`src/rtl/sc_request_arbiter.sv`:
```
// sc_request_arbiter
// Round-robin arbiter for the slow-control TX FIFO write port. Each cycle
// in IDLE it searches the requesters starting just after the last winner.
// It latches the winner's 56-bit command behind a fixed header byte, then
// waits in WRITE until the FIFO can take the frame. If the FIFO stays
// blocked too long, the frame is dropped.
module sc_request_arbiter #(
    parameter int          NUM_REQ   = 4,
    parameter logic [7:0]  HEADER    = 8'h7E,
    parameter int          STALL_MAX = 1023,
    parameter int          CNT_W     = 16,
    localparam int         IDX_W     = (NUM_REQ > 1) ? $clog2(NUM_REQ) : 1
) (
    input  logic                    clk,
    input  logic                    rst,
    input  logic                    flush,
    input  logic [NUM_REQ-1:0]      req_valid,
    input  logic [NUM_REQ*56-1:0]   req_payload,
    output logic [NUM_REQ-1:0]      req_ack,
    output logic [NUM_REQ-1:0]      req_err,
    output logic [63:0]             fifo_di,
    output logic                    fifo_wren,
    input  logic                    fifo_full,
    input  logic                    fifo_wrbusy,
    output logic [IDX_W-1:0]        grant_id,
    output logic                    busy,
    output logic [CNT_W-1:0]        frames_written,
    output logic                    stall_timeout
);

    localparam int STALL_W = 16;

    typedef enum logic {
        ST_IDLE  = 1'b0,
        ST_WRITE = 1'b1
    } state_t;

    // One-hot decode of a requester index, used for ack/err pulses.
    function automatic logic [NUM_REQ-1:0] idx_onehot(input logic [IDX_W-1:0] idx);
        logic [NUM_REQ-1:0] vec;
        vec      = '0;
        vec[idx] = 1'b1;
        return vec;
    endfunction

    state_t               state_q, state_d;
    logic [IDX_W-1:0]     rr_ptr_q, rr_ptr_d;
    logic [IDX_W-1:0]     grant_id_q, grant_id_d;
    logic [63:0]          fifo_di_q, fifo_di_d;
    logic                 fifo_wren_q, fifo_wren_d;
    logic [NUM_REQ-1:0]   req_ack_q, req_ack_d;
    logic [NUM_REQ-1:0]   req_err_q, req_err_d;
    logic [STALL_W-1:0]   stall_cnt_q, stall_cnt_d;
    logic [STALL_W-1:0]   stall_inc;
    logic [CNT_W-1:0]     frames_q, frames_d;
    logic                 stall_to_q, stall_to_d;

    logic                 rr_hit;
    logic [IDX_W-1:0]     rr_pick;
    logic [55:0]          payload_arr [NUM_REQ];

    // Slice the flat payload bus into one command per requester.
    for (genvar g = 0; g < NUM_REQ; g++) begin : g_payload
        assign payload_arr[g] = req_payload[56*g +: 56];
    end

    // Round-robin search: first active requester after the last winner.
    always_comb begin
        rr_hit  = 1'b0;
        rr_pick = '0;
        for (int k = 1; k <= NUM_REQ; k++) begin
            int               cand;
            logic [IDX_W-1:0] cand_idx;
            cand     = (int'(rr_ptr_q) + k) % NUM_REQ;
            cand_idx = cand[IDX_W-1:0];
            if (!rr_hit && req_valid[cand_idx]) begin
                rr_hit  = 1'b1;
                rr_pick = cand_idx;
            end
        end
    end

    assign stall_inc = stall_cnt_q + STALL_W'(1);

    // Next-state logic: grant in IDLE, write or stall-count in WRITE.
    // A flush overrides everything and leaves pointer and counters alone.
    always_comb begin
        state_d     = state_q;
        rr_ptr_d    = rr_ptr_q;
        grant_id_d  = grant_id_q;
        fifo_di_d   = fifo_di_q;
        fifo_wren_d = 1'b0;
        req_ack_d   = '0;
        req_err_d   = '0;
        stall_cnt_d = stall_cnt_q;
        frames_d    = frames_q;
        stall_to_d  = stall_to_q;

        if (flush) begin
            state_d = ST_IDLE;
        end else begin
            case (state_q)
                ST_IDLE: begin
                    if (rr_hit) begin
                        grant_id_d  = rr_pick;
                        fifo_di_d   = {HEADER, payload_arr[rr_pick]};
                        stall_cnt_d = '0;
                        state_d     = ST_WRITE;
                    end
                end
                ST_WRITE: begin
                    if (!fifo_full && !fifo_wrbusy) begin
                        fifo_wren_d = 1'b1;
                        req_ack_d   = idx_onehot(grant_id_q);
                        rr_ptr_d    = grant_id_q;
                        frames_d    = frames_q + CNT_W'(1);
                        state_d     = ST_IDLE;
                    end else begin
                        stall_cnt_d = stall_inc;
                        // Give up on this frame once the FIFO has blocked long enough.
                        if (stall_inc == STALL_W'(STALL_MAX)) begin
                            req_err_d  = idx_onehot(grant_id_q);
                            stall_to_d = 1'b1;
                            rr_ptr_d   = grant_id_q;
                            state_d    = ST_IDLE;
                        end
                    end
                end
                default: state_d = ST_IDLE;
            endcase
        end
    end

    // State and output registers; reset puts every output at zero.
    always_ff @(posedge clk or posedge rst) begin
        if (rst) begin
            state_q     <= ST_IDLE;
            rr_ptr_q    <= IDX_W'(NUM_REQ - 1);
            grant_id_q  <= '0;
            fifo_di_q   <= '0;
            fifo_wren_q <= 1'b0;
            req_ack_q   <= '0;
            req_err_q   <= '0;
            stall_cnt_q <= '0;
            frames_q    <= '0;
            stall_to_q  <= 1'b0;
        end else begin
            state_q     <= state_d;
            rr_ptr_q    <= rr_ptr_d;
            grant_id_q  <= grant_id_d;
            fifo_di_q   <= fifo_di_d;
            fifo_wren_q <= fifo_wren_d;
            req_ack_q   <= req_ack_d;
            req_err_q   <= req_err_d;
            stall_cnt_q <= stall_cnt_d;
            frames_q    <= frames_d;
            stall_to_q  <= stall_to_d;
        end
    end

    assign req_ack        = req_ack_q;
    assign req_err        = req_err_q;
    assign fifo_di        = fifo_di_q;
    assign fifo_wren      = fifo_wren_q;
    assign grant_id       = grant_id_q;
    assign busy           = (state_q == ST_WRITE);
    assign frames_written = frames_q;
    assign stall_timeout  = stall_to_q;

    // Ack and err together carry at most one set bit; wren tracks ack.
    a_pulse_onehot: assert property (@(posedge clk) disable iff (rst)
        $onehot0({req_ack_q, req_err_q}));
    a_wren_ack: assert property (@(posedge clk) disable iff (rst)
        fifo_wren_q == (|req_ack_q));

endmodule
```
`config.mk`:
```
export PLATFORM = asap7
export DESIGN_NAME = sc_request_arbiter
export DESIGN_NICKNAME = d
export VERILOG_FILES = /design/src/rtl/sc_request_arbiter.sv
export SDC_FILE = /design/constraint.sdc
export NUM_CORES = 1
export LEC_CHECK = 0
export BUFFER_PORTS_ARGS = -buffer_cell BUFx2_ASAP7_75t_R
export CAP_MARGIN = 40
export CORE_UTILIZATION = 35
export CORNER = TC
export DETAILED_ROUTE_END_ITERATION = 8
export PLACE_DENSITY = 0.67
export SYNTH_ARGS = -nofsm -noshare
export SYNTH_HDL_FRONTEND = slang
export SYNTH_SLANG_ARGS = --single-unit
```
`constraint.sdc`:
```
# times in ps, capacitances in fF
create_clock -name clk -period 1040 [get_ports clk]
set_input_delay 208 -clock clk [delete_from_list [all_inputs] [get_ports clk]]
set_output_delay 208 -clock clk [all_outputs]
set_load 2 [all_outputs]
```
==> results of run 1 <==
[synthesized netlist by cell type (all sizes together) (3+ instances only)]
| cell | number | share of area, % |
|---|---|---|
| AND2 | 24 | 2.0 |
| AND3 | 25 | 2.0 |
| AND4 | 4 | 0.38 |
| AO21 | 121 | 9.9 |
| AO211 | 44 | 9.6 |
| AO221 | 12 | 1.6 |
| AOI21 | 3 | 0.33 |
| BUF | 85 | 5.8 |
| DFFASRHQN | 104 | 37 |
| INV | 97 | 4.0 |
| NAND2 | 8 | 0.66 |
| NOR2 | 11 | 0.90 |
| OA21 | 7 | 0.67 |
| OA211 | 147 | 16 |
| OAI21 | 17 | 1.9 |
| OR2 | 5 | 0.41 |
| OR3 | 17 | 1.4 |
| OR4 | 7 | 0.67 |
| OR5 | 6 | 0.66 |
| XNOR2 | 14 | 2.1 |
[per-layer routing]
metal	part of all wire [%]	vias to the layer above	wire (um)
M1	-	3430	-
M3	44	729	1360
M6	0	0	0
M4	15	162	453
M2	36	5032	1110
M7	0	-	0
M5	5.1	0	158
[power by group through the flow]
stage	Clock [W]	Sequential (W)	Combinational (W)
detailed placement	0	0.000172	0.000334
CTS	0.0000734	0.000169	0.000335
global route	0.0000763	0.000171	0.000351
floorplan	0	0.000169	0.000262
finish	0.0000721	0.000169	0.000334
global placement	0	0.000172	0.000332
[final timing paths]
kind	start	to	slack [ps]	cells after the start
hold reg to reg	fifo_di[57]	fifo_di[57]	56	1
setup reg to reg	rr_ptr_q[1]	fifo_di[9]	583	8
setup / recovery	req_valid[1]	fifo_di[55]	485	8
hold / removal	fifo_di[57]	fifo_di[57]	56	1
max in group asynchronous	rst	fifo_di[2]	722	4
min in group asynchronous	rst	fifo_di[44]	158	2
[cells by family (layout without fill, tap and decap cells)]
group / Yosys count / after routing / share of synthesized area, %
other: 2 / 106 / 0.0820
AO/OA/AOI/OAI: 359 / 359 / 41.3
XOR/XNOR: 16 / 16 / 2.42
flip-flops: 104 / 104 / 36.9
buffers and inverters: 182 / 447 / 9.78
AND/OR/NAND/NOR: 110 / 110 / 9.49
[stage by stage]
stage | util (%) | cell area (um^2)
floorplan | - | 111
global placement | 44.4 | 133
detailed placement | 44.5 | 134
CTS | 45.2 | 136
global route | 45.3 | 136
finish | 45.3 | 136
[final cells by class]
class	count	area (um^2)
multi-input combinational	485	56.8
tie	106	4.64
sequential	104	39.4
clock buffer	11	1.33
inverter	97	4.27
clock inverter	5	0.962
timing repair buffer	334	25.1
tap	128	3.73
fill	1598	164
[flip-flops by register name, summed over array words and instances, names as in the netlist]
| signal | flops |
|---|---|
| busy | 1 |
| fifo_di | 57 |
| fifo_wren | 1 |
| frames_written | 16 |
| grant_id | 2 |
| req_ack | 4 |
| req_err | 4 |
| rr_ptr_q | 2 |
| stall_cnt_q | 16 |
| stall_timeout | 1 |
==> results.py, run 1 <==
metrics = {
    "run_status": {
        "status": "completed",
    },
    "drt": {
        "vias_per_cell": 7.36,
        "finalWirelength_um": 3080,
        "drt_iter0_drc": 279,
        "drc": 0,
        "vias": 9353,
        "wire_per_inst_um": 2.43,
        "drt-pass1-iter-count": 6,
        "ant_nets": 0,
    },
    "floorplanning": {
        "start_util_pct": 35.5,
        "die_area_um2": 379,
        "placementRows": 64,
        "io_pins": 326,
        "die_w_um": 19.5,
        "design.core.area_um2": 300,
        "die_h_um": 19.5,
    },
    "pwr": {
        "p_int_w": 0.000339,
        "p_switching_w": 0.000236,
        "p_comb_share_pct": 58.1,
        "p_per_area_nw_per_um2": 4220,
        "p_leak_nw": 96.7,
        "p_sw_share_pct": 41.0,
        "p_clk_share_pct": 12.6,
        "power_w": 0.000575,
        "share_seq_of_total_power_pct": 29.4,
        "ir_worst_vdd_uv": 1040,
    },
    "clock_network": {
        "cts_tree": "done",
        "clk_pin_slew_ps": 34,
        "clock_latency_ps": 69,
        "cts_max_path_buffers": 2,
        "numClockSinks": 104,
        "cts_resized": 0,
        "cts-root-buf": "BUFx4",
        "ctsHoldBuffers": 0,
        "h-tree-depth": 3,
        "cts_made_buffers": 9,
        "cts_setup_buffers": 0,
    },
    "yosys": {
        "synthArstFlopShare_pct": 100,
        "synth_ff_type": "DFFASRHQNx1",
        "ys_seq_area_share_pct": 36.9,
        "syn-instance-count": 773,
        "syn_area_um2": 107,
        "synthDistinctLibCells": 33,
        "yosysWarningCount": 1,
        "ys_seq_elements": 104,
        "avgSynthCellArea_um2": 0.138,
    },
    "worst_setup_path": {
        "startpoint_type": "input port",
        "critPathTopFamily": "compound AO/OA/AOI/OAI gates",
        "cp_cell_sequence": "BUFx2 -> NOR2x1 -> OR3x1 -> BUFx3 -> OA211x2 -> AO211x2 -> OA211x2 -> AO21x1",
        "critPathKind": "in -> reg",
        "cp-end-kind": "register",
        "critical-path-slowest-cell": "OR3x1",
        "crit_buf_inv": 2,
        "worstPathRequired_ps": 1103,
        "cpPeakStageDelay_ps": 88,
        "arrival_ps": 618,
        "cp_common_cell": "OA211x2",
        "crit_path_max_fanout": 73,
    },
    "sta": {
        "fin_crit_ps": 555,
        "fin_ws_ps": 485,
        "fmax_mhz": 1800,
        "hold_ws_ps": 55.7,
        "setup_tns_ps": 0,
        "finClkSkew_ps": 5.51,
        "maxSlewHeadroom_pct": 35.1,
        "rsz0062_at_grt": "false",
        "finalMaxSlewViolations": 0,
        "hold_viol_final": 0,
        "tightest_slew_ps": 208,
        "fin_crit_sh_pct": 53.3,
        "setup_viol": 0,
    },
    "cells_and_area": {
        "fin_nets": 1370,
        "final_cell_mix": "323 x BUFx2, 147 x OA211x2, 121 x AO21x1",
        "drive_gt1_share_pct": 52.1,
        "final_common_cell": "BUFx2",
        "finalNonFillerCells": 1270,
        "area_delta_synth_final_pct": 27.6,
        "num_antenna_cells": 0,
    },
    "min_path": {
        "hold_class": "reg -> reg",
    },
    "placement": {
        "dp.cells": 1253,
        "place_hpwl_um": 2190,
        "gp_congestion": 0.571,
        "portBuffers": 323,
        "pre_cts_ws_ps": 428,
    },
    "global_route": {
        "gr-total-overflow": 0,
        "grt_pass1_vias": 8616,
        "grt_most_used_layer": "M2",
        "m2_usage_pct": 21.0,
        "m3_usage_pct": 17.9,
        "grt_pass1_wl_um": 4680,
        "use_m4_pct": 5.58,
        "grt_usage_pct": 9.66,
        "grt_max_degree": 113,
    },
    "run": {
        "cap_violations": 0,
    },
}
Note: power is estimated with default switching activity, not from simulation.
==> inputs of run 2 (changes only) <==
--- a/config.mk
+++ b/config.mk
@@ -5,12 +5,13 @@
 export SDC_FILE = /design/constraint.sdc
 export NUM_CORES = 1
 export LEC_CHECK = 0
+export ABC_AREA = 1
 export BUFFER_PORTS_ARGS = -buffer_cell BUFx2_ASAP7_75t_R
 export CAP_MARGIN = 40
 export CORE_UTILIZATION = 35
 export CORNER = TC
 export DETAILED_ROUTE_END_ITERATION = 8
-export PLACE_DENSITY = 0.67
+export PLACE_DENSITY = 0.68
 export SYNTH_ARGS = -nofsm -noshare
 export SYNTH_HDL_FRONTEND = slang
 export SYNTH_SLANG_ARGS = --single-unit
==> constraint.sdc (replaced) <==
# times in ps, capacitances in fF
create_clock -name clk -period 510 [get_ports clk]
set_input_delay 102 -clock clk [delete_from_list [all_inputs] [get_ports clk]]
set_output_delay 102 -clock clk [all_outputs]
set_load 2 [all_outputs]
==> run 2 against run 1 <==
  * Clock power grew 93%
  * Largest cell class unchanged
  * Worst setup slack lost 450 ps
  * Register-to-register slack lost 550 ps
  * Flip-flop and latch count is the same
==> results.py, run 2 <==
metrics = {
    "placement": {
        "post_dp_cell_area_um2": 151,
        "portBuffers": 323,
        "gp_congestion": 0.565,
        "place_hpwl_um": 2420,
        "pre_cts_ws_ps": 52.0,
        "dp.cells": 1548,
    },
    "drt": {
        "finalWirelength_um": 3220,
        "wire_per_inst_um": 2.06,
        "vias_per_cell": 6.36,
        "vias": 9949,
        "wl_m4_um": 339,
        "wl_m3_um": 1450,
        "drt-pass1-iter-count": 4,
        "drc": 0,
        "drt_iter0_drc": 111,
        "wl_m2_um": 1160,
        "ant_nets": 0,
    },
    "global_route": {
        "grt_pass1_wl_um": 4910,
        "grt_usage_pct": 9.02,
        "grt_max_degree": 106,
        "grt_pass1_vias": 9500,
        "gr-total-overflow": 0,
    },
    "worst_setup_path": {
        "crit_path_max_fanout": 61,
        "cpPeakStageDelay_ps": 110,
        "worstPathRequired_ps": 559,
        "cp-end-kind": "register",
        "cp_common_cell": "AOI21x1",
        "r2r_slack_ps": 35,
        "reg2reg_depth": 10,
        "cp_cell_sequence": "NOR2x1 -> AOI21x1 -> NOR2x2 -> INVx1 -> OA21x2 -> NAND2x1 -> BUFx6f -> BUFx24 -> AND2x2 -> AOI21x1",
        "critPathKind": "reg -> reg",
        "regToRegEndpoint": "fifo_di[13]",
        "critical-path-slowest-cell": "DFFASRHQNx1",
        "r2r_start": "rr_ptr_q[0]",
        "arrival_ps": 524,
        "startpoint_type": "register",
    },
    "sta": {
        "fin_ws_ps": 34.6,
        "finClkSkew_ps": 4.85,
        "maxSlewHeadroom_pct": 37.9,
        "tightest_slew_ps": 199,
        "fin_crit_sh_pct": 93.2,
        "rsz0062_at_grt": "false",
        "setup_viol": 0,
        "fin_crit_ps": 475,
        "finalMaxSlewViolations": 0,
        "hold_viol_final": 0,
        "setup_tns_ps": 0,
        "fmax_mhz": 2100,
    },
    "pwr": {
        "ir_worst_vdd_uv": 8510,
        "p_per_area_nw_per_um2": 13500,
        "p_leak_nw": 108,
    },
    "floorplanning": {
        "die_w_um": 20.7,
        "start_util_pct": 35.8,
        "die_area_um2": 429,
        "io_pins": 326,
        "placementRows": 68,
        "design.core.area_um2": 342,
        "die_h_um": 20.7,
    },
    "cells_and_area": {
        "num_antenna_cells": 0,
        "final_cell_mix": "325 x BUFx2, 207 x INVx1, 157 x AOI21x1",
        "fillers": 1872,
        "final_common_cell": "BUFx2",
        "largest_reg_flops": 57,
        "finalNonFillerCells": 1565,
        "fin_nets": 1657,
        "drive_gt1_share_pct": 36.0,
        "fin_area_um2": 153,
        "area_delta_synth_final_pct": 25.1,
    },
    "clock_network": {
        "clock_latency_ps": 69,
        "ctsHoldBuffers": 0,
        "cts_setup_buffers": 0,
        "cts_tree": "done",
        "cts-root-buf": "BUFx4",
        "numClockSinks": 104,
        "cts_max_path_buffers": 2,
        "clk_pin_slew_ps": 30,
        "cts_resized": 0,
        "h-tree-depth": 3,
        "cts_made_buffers": 9,
    },
    "yosys": {
        "yosysMostFrequentCell": "INVx1",
        "netlist.area_leader.share_pct": 32.2,
        "synthArstFlopShare_pct": 100,
        "avgSynthCellArea_um2": 0.118,
        "ys_top_cells_by_area": "DFFASRHQNx1 32%, AOI21x1 15%, AND2x2 8.0%",
        "yosysTopAreaCell": "DFFASRHQNx1",
        "syn_area_um2": 122,
        "synth_ff_type": "DFFASRHQNx1",
        "ys_seq_elements": 104,
        "syn-instance-count": 1036,
        "ys_seq_area_share_pct": 32.2,
        "yosysWarningCount": 1,
        "synth_common_cells": "208 x INVx1, 157 x AOI21x1, 112 x AND2x2",
        "synthDistinctLibCells": 32,
    },
    "run_status": {
        "status": "completed",
    },
    "run": {
        "cap_violations": 0,
    },
    "min_path": {
        "hold_class": "in -> async",
    },
}
[run 2: logic make-up (layout without fill, tap and decap cells)]
| kind of cell | after synthesis | in the layout | share of synthesized area (%) |
|---|---|---|---|
| buf+inv | 276 | 565 | 12.1 |
| simple gates | 379 | 379 | 29.3 |
| xor+xnor | 19 | 19 | 2.49 |
| other cells | 2 | 106 | 0.0714 |
| flops | 104 | 104 | 32.2 |
| compound gates | 256 | 256 | 23.8 |
[run 2: report_power, final]
part	total (W)	internal, W	switching [W]
Combinational	0.00155	0.000592	0.000960
Sequential	0.000377	0.000328	0.0000492
Clock	0.000139	0.0000571	0.0000823
[run 2: stage by stage]
stage	utilization [%]	hold WS [ps]	power [W]
after detailed placement	44.2	55.8	0.00193
after floorplan	-	53.9	0.00174
after CTS	44.7	41.8	0.00207
final	44.8	41.6	0.00207
after global routing	44.8	38.2	0.00216
after global placement	44.0	55.8	0.00192
[run 2: how the worst max path moves through the flow]
stage | startpoint | end | slack (ps) | depth (start not counted)
floorplan | rst | rr_ptr_q[0] | 10 | 1
global placement | rr_ptr_q[0] | fifo_di[39] | 58 | 12
detailed placement | rr_ptr_q[0] | fifo_di[3] | 52 | 12
CTS | rr_ptr_q[0] | fifo_di[3] | 52 | 12
global route | rr_ptr_q[0] | fifo_di[13] | 10 | 10
finish | rr_ptr_q[0] | fifo_di[13] | 35 | 10
[run 2: final cells by class]
cell class	instances	area, um^2	share of cell area [%]
tap	136	3.97	2.59
multi-input combinational	654	68.1	44.5
clock inverter	2	0.146	0.0952
clock buffer	14	1.59	1.04
inverter	212	9.40	6.14
sequential	104	39.4	25.7
timing repair buffer	337	25.9	16.9
tie	106	4.64	3.03
[run 2: critical path: cells and delay by family, from the launching register on]
kind	cells	cell delay, ps
AOI/OAI and AO/OA	3	70
buffers and inverters	3	103
DFF	1	110
and+or+nand+nor	4	130
[run 2: metal layers]
metal	vias to the layer above	GRT usage, %
M1	3874	-
M7	-	0
M5	2	4.79
M6	0	0
M3	667	16.9
M4	237	2.86
M2	5169	20.0
==> inputs of run 3 (changes only) <==
--- a/config.mk
+++ b/config.mk
@@ -11,7 +11,8 @@
 export CORE_UTILIZATION = 35
 export CORNER = TC
 export DETAILED_ROUTE_END_ITERATION = 8
-export PLACE_DENSITY = 0.68
+export PLACE_DENSITY = 0.66
+export SLEW_MARGIN = 15
 export SYNTH_ARGS = -nofsm -noshare
 export SYNTH_HDL_FRONTEND = slang
 export SYNTH_SLANG_ARGS = --single-unit
==> constraint.sdc (replaced) <==
# times in ps, capacitances in fF
create_clock -name clk -period 580 [get_ports clk]
set_input_delay 116 -clock clk [delete_from_list [all_inputs] [get_ports clk]]
set_output_delay 116 -clock clk [all_outputs]
set_load 2 [all_outputs]
==> run 3 against run 2 <==
  * Clock-buffer cell count is 3 lower
  * Clock skew is 1.0 ps higher
  * Utilization hardly changed
  * Power is 11% lower
  * Critical endpoint is now fifo_di[37]
==> results.py, run 3 (synthesized netlist as in run 2, its figures left out) <==
metrics = {
    "run_status": {
        "status": "completed",
    },
    "worst_setup_path": {
        "crit_buf_inv": 3,
        "critPathKind": "reg -> reg",
        "path_depth": 13,
        "crit_end": "fifo_di[37]",
        "r2r_start": "rr_ptr_q[0]",
        "startpoint_type": "register",
        "crit_path_max_fanout": 78,
        "cp-end-kind": "register",
        "regToRegEndpoint": "fifo_di[37]",
        "cp_cell_sequence": "NOR2x1 -> AOI21x1 -> INVx1 -> NAND2x1 -> NAND2x1 -> AOI21x1 -> NAND2x2 -> NAND2x2 -> BUFx10 -> BUFx24 -> AND2x2 -> OAI21x1 -> AOI21x1",
        "reg2reg_depth": 13,
        "cpPeakStageDelay_ps": 110,
        "cp_common_cell": "AOI21x1",
        "critPathLaunch": "rr_ptr_q[0]",
        "arrival_ps": 582,
        "critical-path-slowest-cell": "DFFASRHQNx1",
        "critPathTopFamily": "simple AND/OR/NAND/NOR gates",
        "worstPathRequired_ps": 631,
        "r2r_slack_ps": 50,
    },
    "cells_and_area": {
        "largest_reg_flops": 57,
        "drive_gt1_share_pct": 35.9,
        "fillers": 1882,
        "num_antenna_cells": 0,
        "final_common_cell": "BUFx2",
        "final_cell_mix": "323 x BUFx2, 207 x INVx1, 157 x AOI21x1",
        "fin_util_pct": 44.8,
        "fin_nets": 1656,
        "area_delta_synth_final_pct": 25.2,
    },
    "sta": {
        "rsz0062_at_grt": "false",
        "maxSlewHeadroom_pct": 31.2,
        "fin_crit_ps": 530,
        "hold_ws_ps": 54.5,
        "tightest_slew_ps": 220,
        "fin_crit_sh_pct": 91.4,
        "finClkSkew_ps": 5.86,
        "setup_viol": 0,
        "hold_viol_final": 0,
        "fin_ws_ps": 49.7,
        "finalMaxSlewViolations": 0,
        "setup_tns_ps": 0,
        "fmax_mhz": 1890,
    },
    "drt": {
        "wire_per_inst_um": 2.07,
        "vias": 9993,
        "drc": 0,
        "drt_iter0_drc": 174,
        "finalWirelength_um": 3240,
        "drt-pass1-iter-count": 4,
        "wl_m4_um": 274,
        "vias_per_cell": 6.39,
        "wl_m3_um": 1440,
        "ant_nets": 0,
        "wl_m2_um": 1200,
    },
    "pwr": {
        "p_comb_share_pct": 75.3,
        "share_seq_of_total_power_pct": 18.0,
        "ir_worst_vdd_uv": 7800,
        "p_per_area_nw_per_um2": 12000,
        "p_int_w": 0.000873,
        "p_switching_w": 0.000969,
        "p_sw_share_pct": 52.6,
        "p_leak_nw": 108,
        "p_clk_share_pct": 6.7,
    },
    "clock_network": {
        "cts_tree": "done",
        "clk_pin_slew_ps": 31,
        "h-tree-depth": 3,
        "ctsHoldBuffers": 0,
        "numClockSinks": 104,
        "cts_max_path_buffers": 2,
        "cts-root-buf": "BUFx4",
        "cts_resized": 0,
        "cts_setup_buffers": 0,
        "clock_latency_ps": 70,
        "cts_made_buffers": 9,
    },
    "min_path": {
        "hold_class": "reg -> reg",
    },
    "placement": {
        "portBuffers": 323,
        "pre_cts_ws_ps": 120,
        "place_hpwl_um": 2500,
        "gp_congestion": 0.567,
    },
    "floorplanning": {
        "die_w_um": 20.7,
        "die_area_um2": 429,
        "io_pins": 326,
        "die_h_um": 20.7,
        "design.core.area_um2": 342,
        "placementRows": 68,
        "start_util_pct": 35.8,
    },
    "global_route": {
        "grt_pass1_wl_um": 5060,
        "grt_pass1_vias": 9806,
        "grt_max_degree": 113,
        "gr-total-overflow": 0,
        "grt_usage_pct": 9.26,
    },
    "run": {
        "cap_violations": 0,
    },
}
==> run 3: cell count changes in the layout (fill, tap and decap cells not counted) <==
| cell | change |
|---|---|
| BUFx10 | +3 |
| BUFx6f | -3 |
| INVx4 | +3 |
| BUFx16f | +2 |
| BUFx2 | -2 |
| BUFx8 | -2 |
| INVx3 | -2 |
| INVx5 | +2 |
| BUFx24 | -1 |
| BUFx3 | -1 |
==> run 3: stage by stage <==
stage	power [W]	cell area [um^2]	std cells
5_1_grt	0.00193	153	1564
3_5_place_dp	0.00170	151	1547
4_1_cts	0.00183	153	1563
3_3_place_gp	0.00168	150	1545
6_report	0.00184	153	1564
2_1_floorplan	0.00153	127	1140
==> run 3: metal layers <==
metal	share of wire, %	GRT usage, %
M5	10	6.09
M4	8.4	2.42
M3	44	17.2
M6	0	0
M7	0	0
M2	37	20.1
==> run 3: layout make-up <==
class	instances	area, um^2	share of cell area, %
sequential	104	39.4	25.7
clock inverter	5	0.467	0.304
multi-input combinational	654	68.1	44.4
clock buffer	11	1.30	0.846
timing repair buffer	336	26.0	17.0
inverter	212	9.40	6.13
tap	136	3.97	2.59
tie	106	4.64	3.02
==> run 3: worst min path at each step <==
stage	from	to	slack, ps	cells after the start
detailed placement	fifo_di[57]	fifo_di[57]	56	1
finish	fifo_di[57]	fifo_di[57]	54	1
floorplan	fifo_di[57]	fifo_di[57]	54	1
global placement	fifo_di[57]	fifo_di[57]	56	1
CTS	fifo_di[57]	fifo_di[57]	55	1
global route	rst	frames_written[1]	53	2
==> run 3: power groups by stage <==
stage	combinational, W	sequential, W	clock (W)
final	0.00139	0.000332	0.000124
after global routing	0.00146	0.000337	0.000133
after CTS	0.00137	0.000333	0.000128
after detailed placement	0.00137	0.000339	0
after global placement	0.00134	0.000339	0
after floorplan	0.00120	0.000329	0
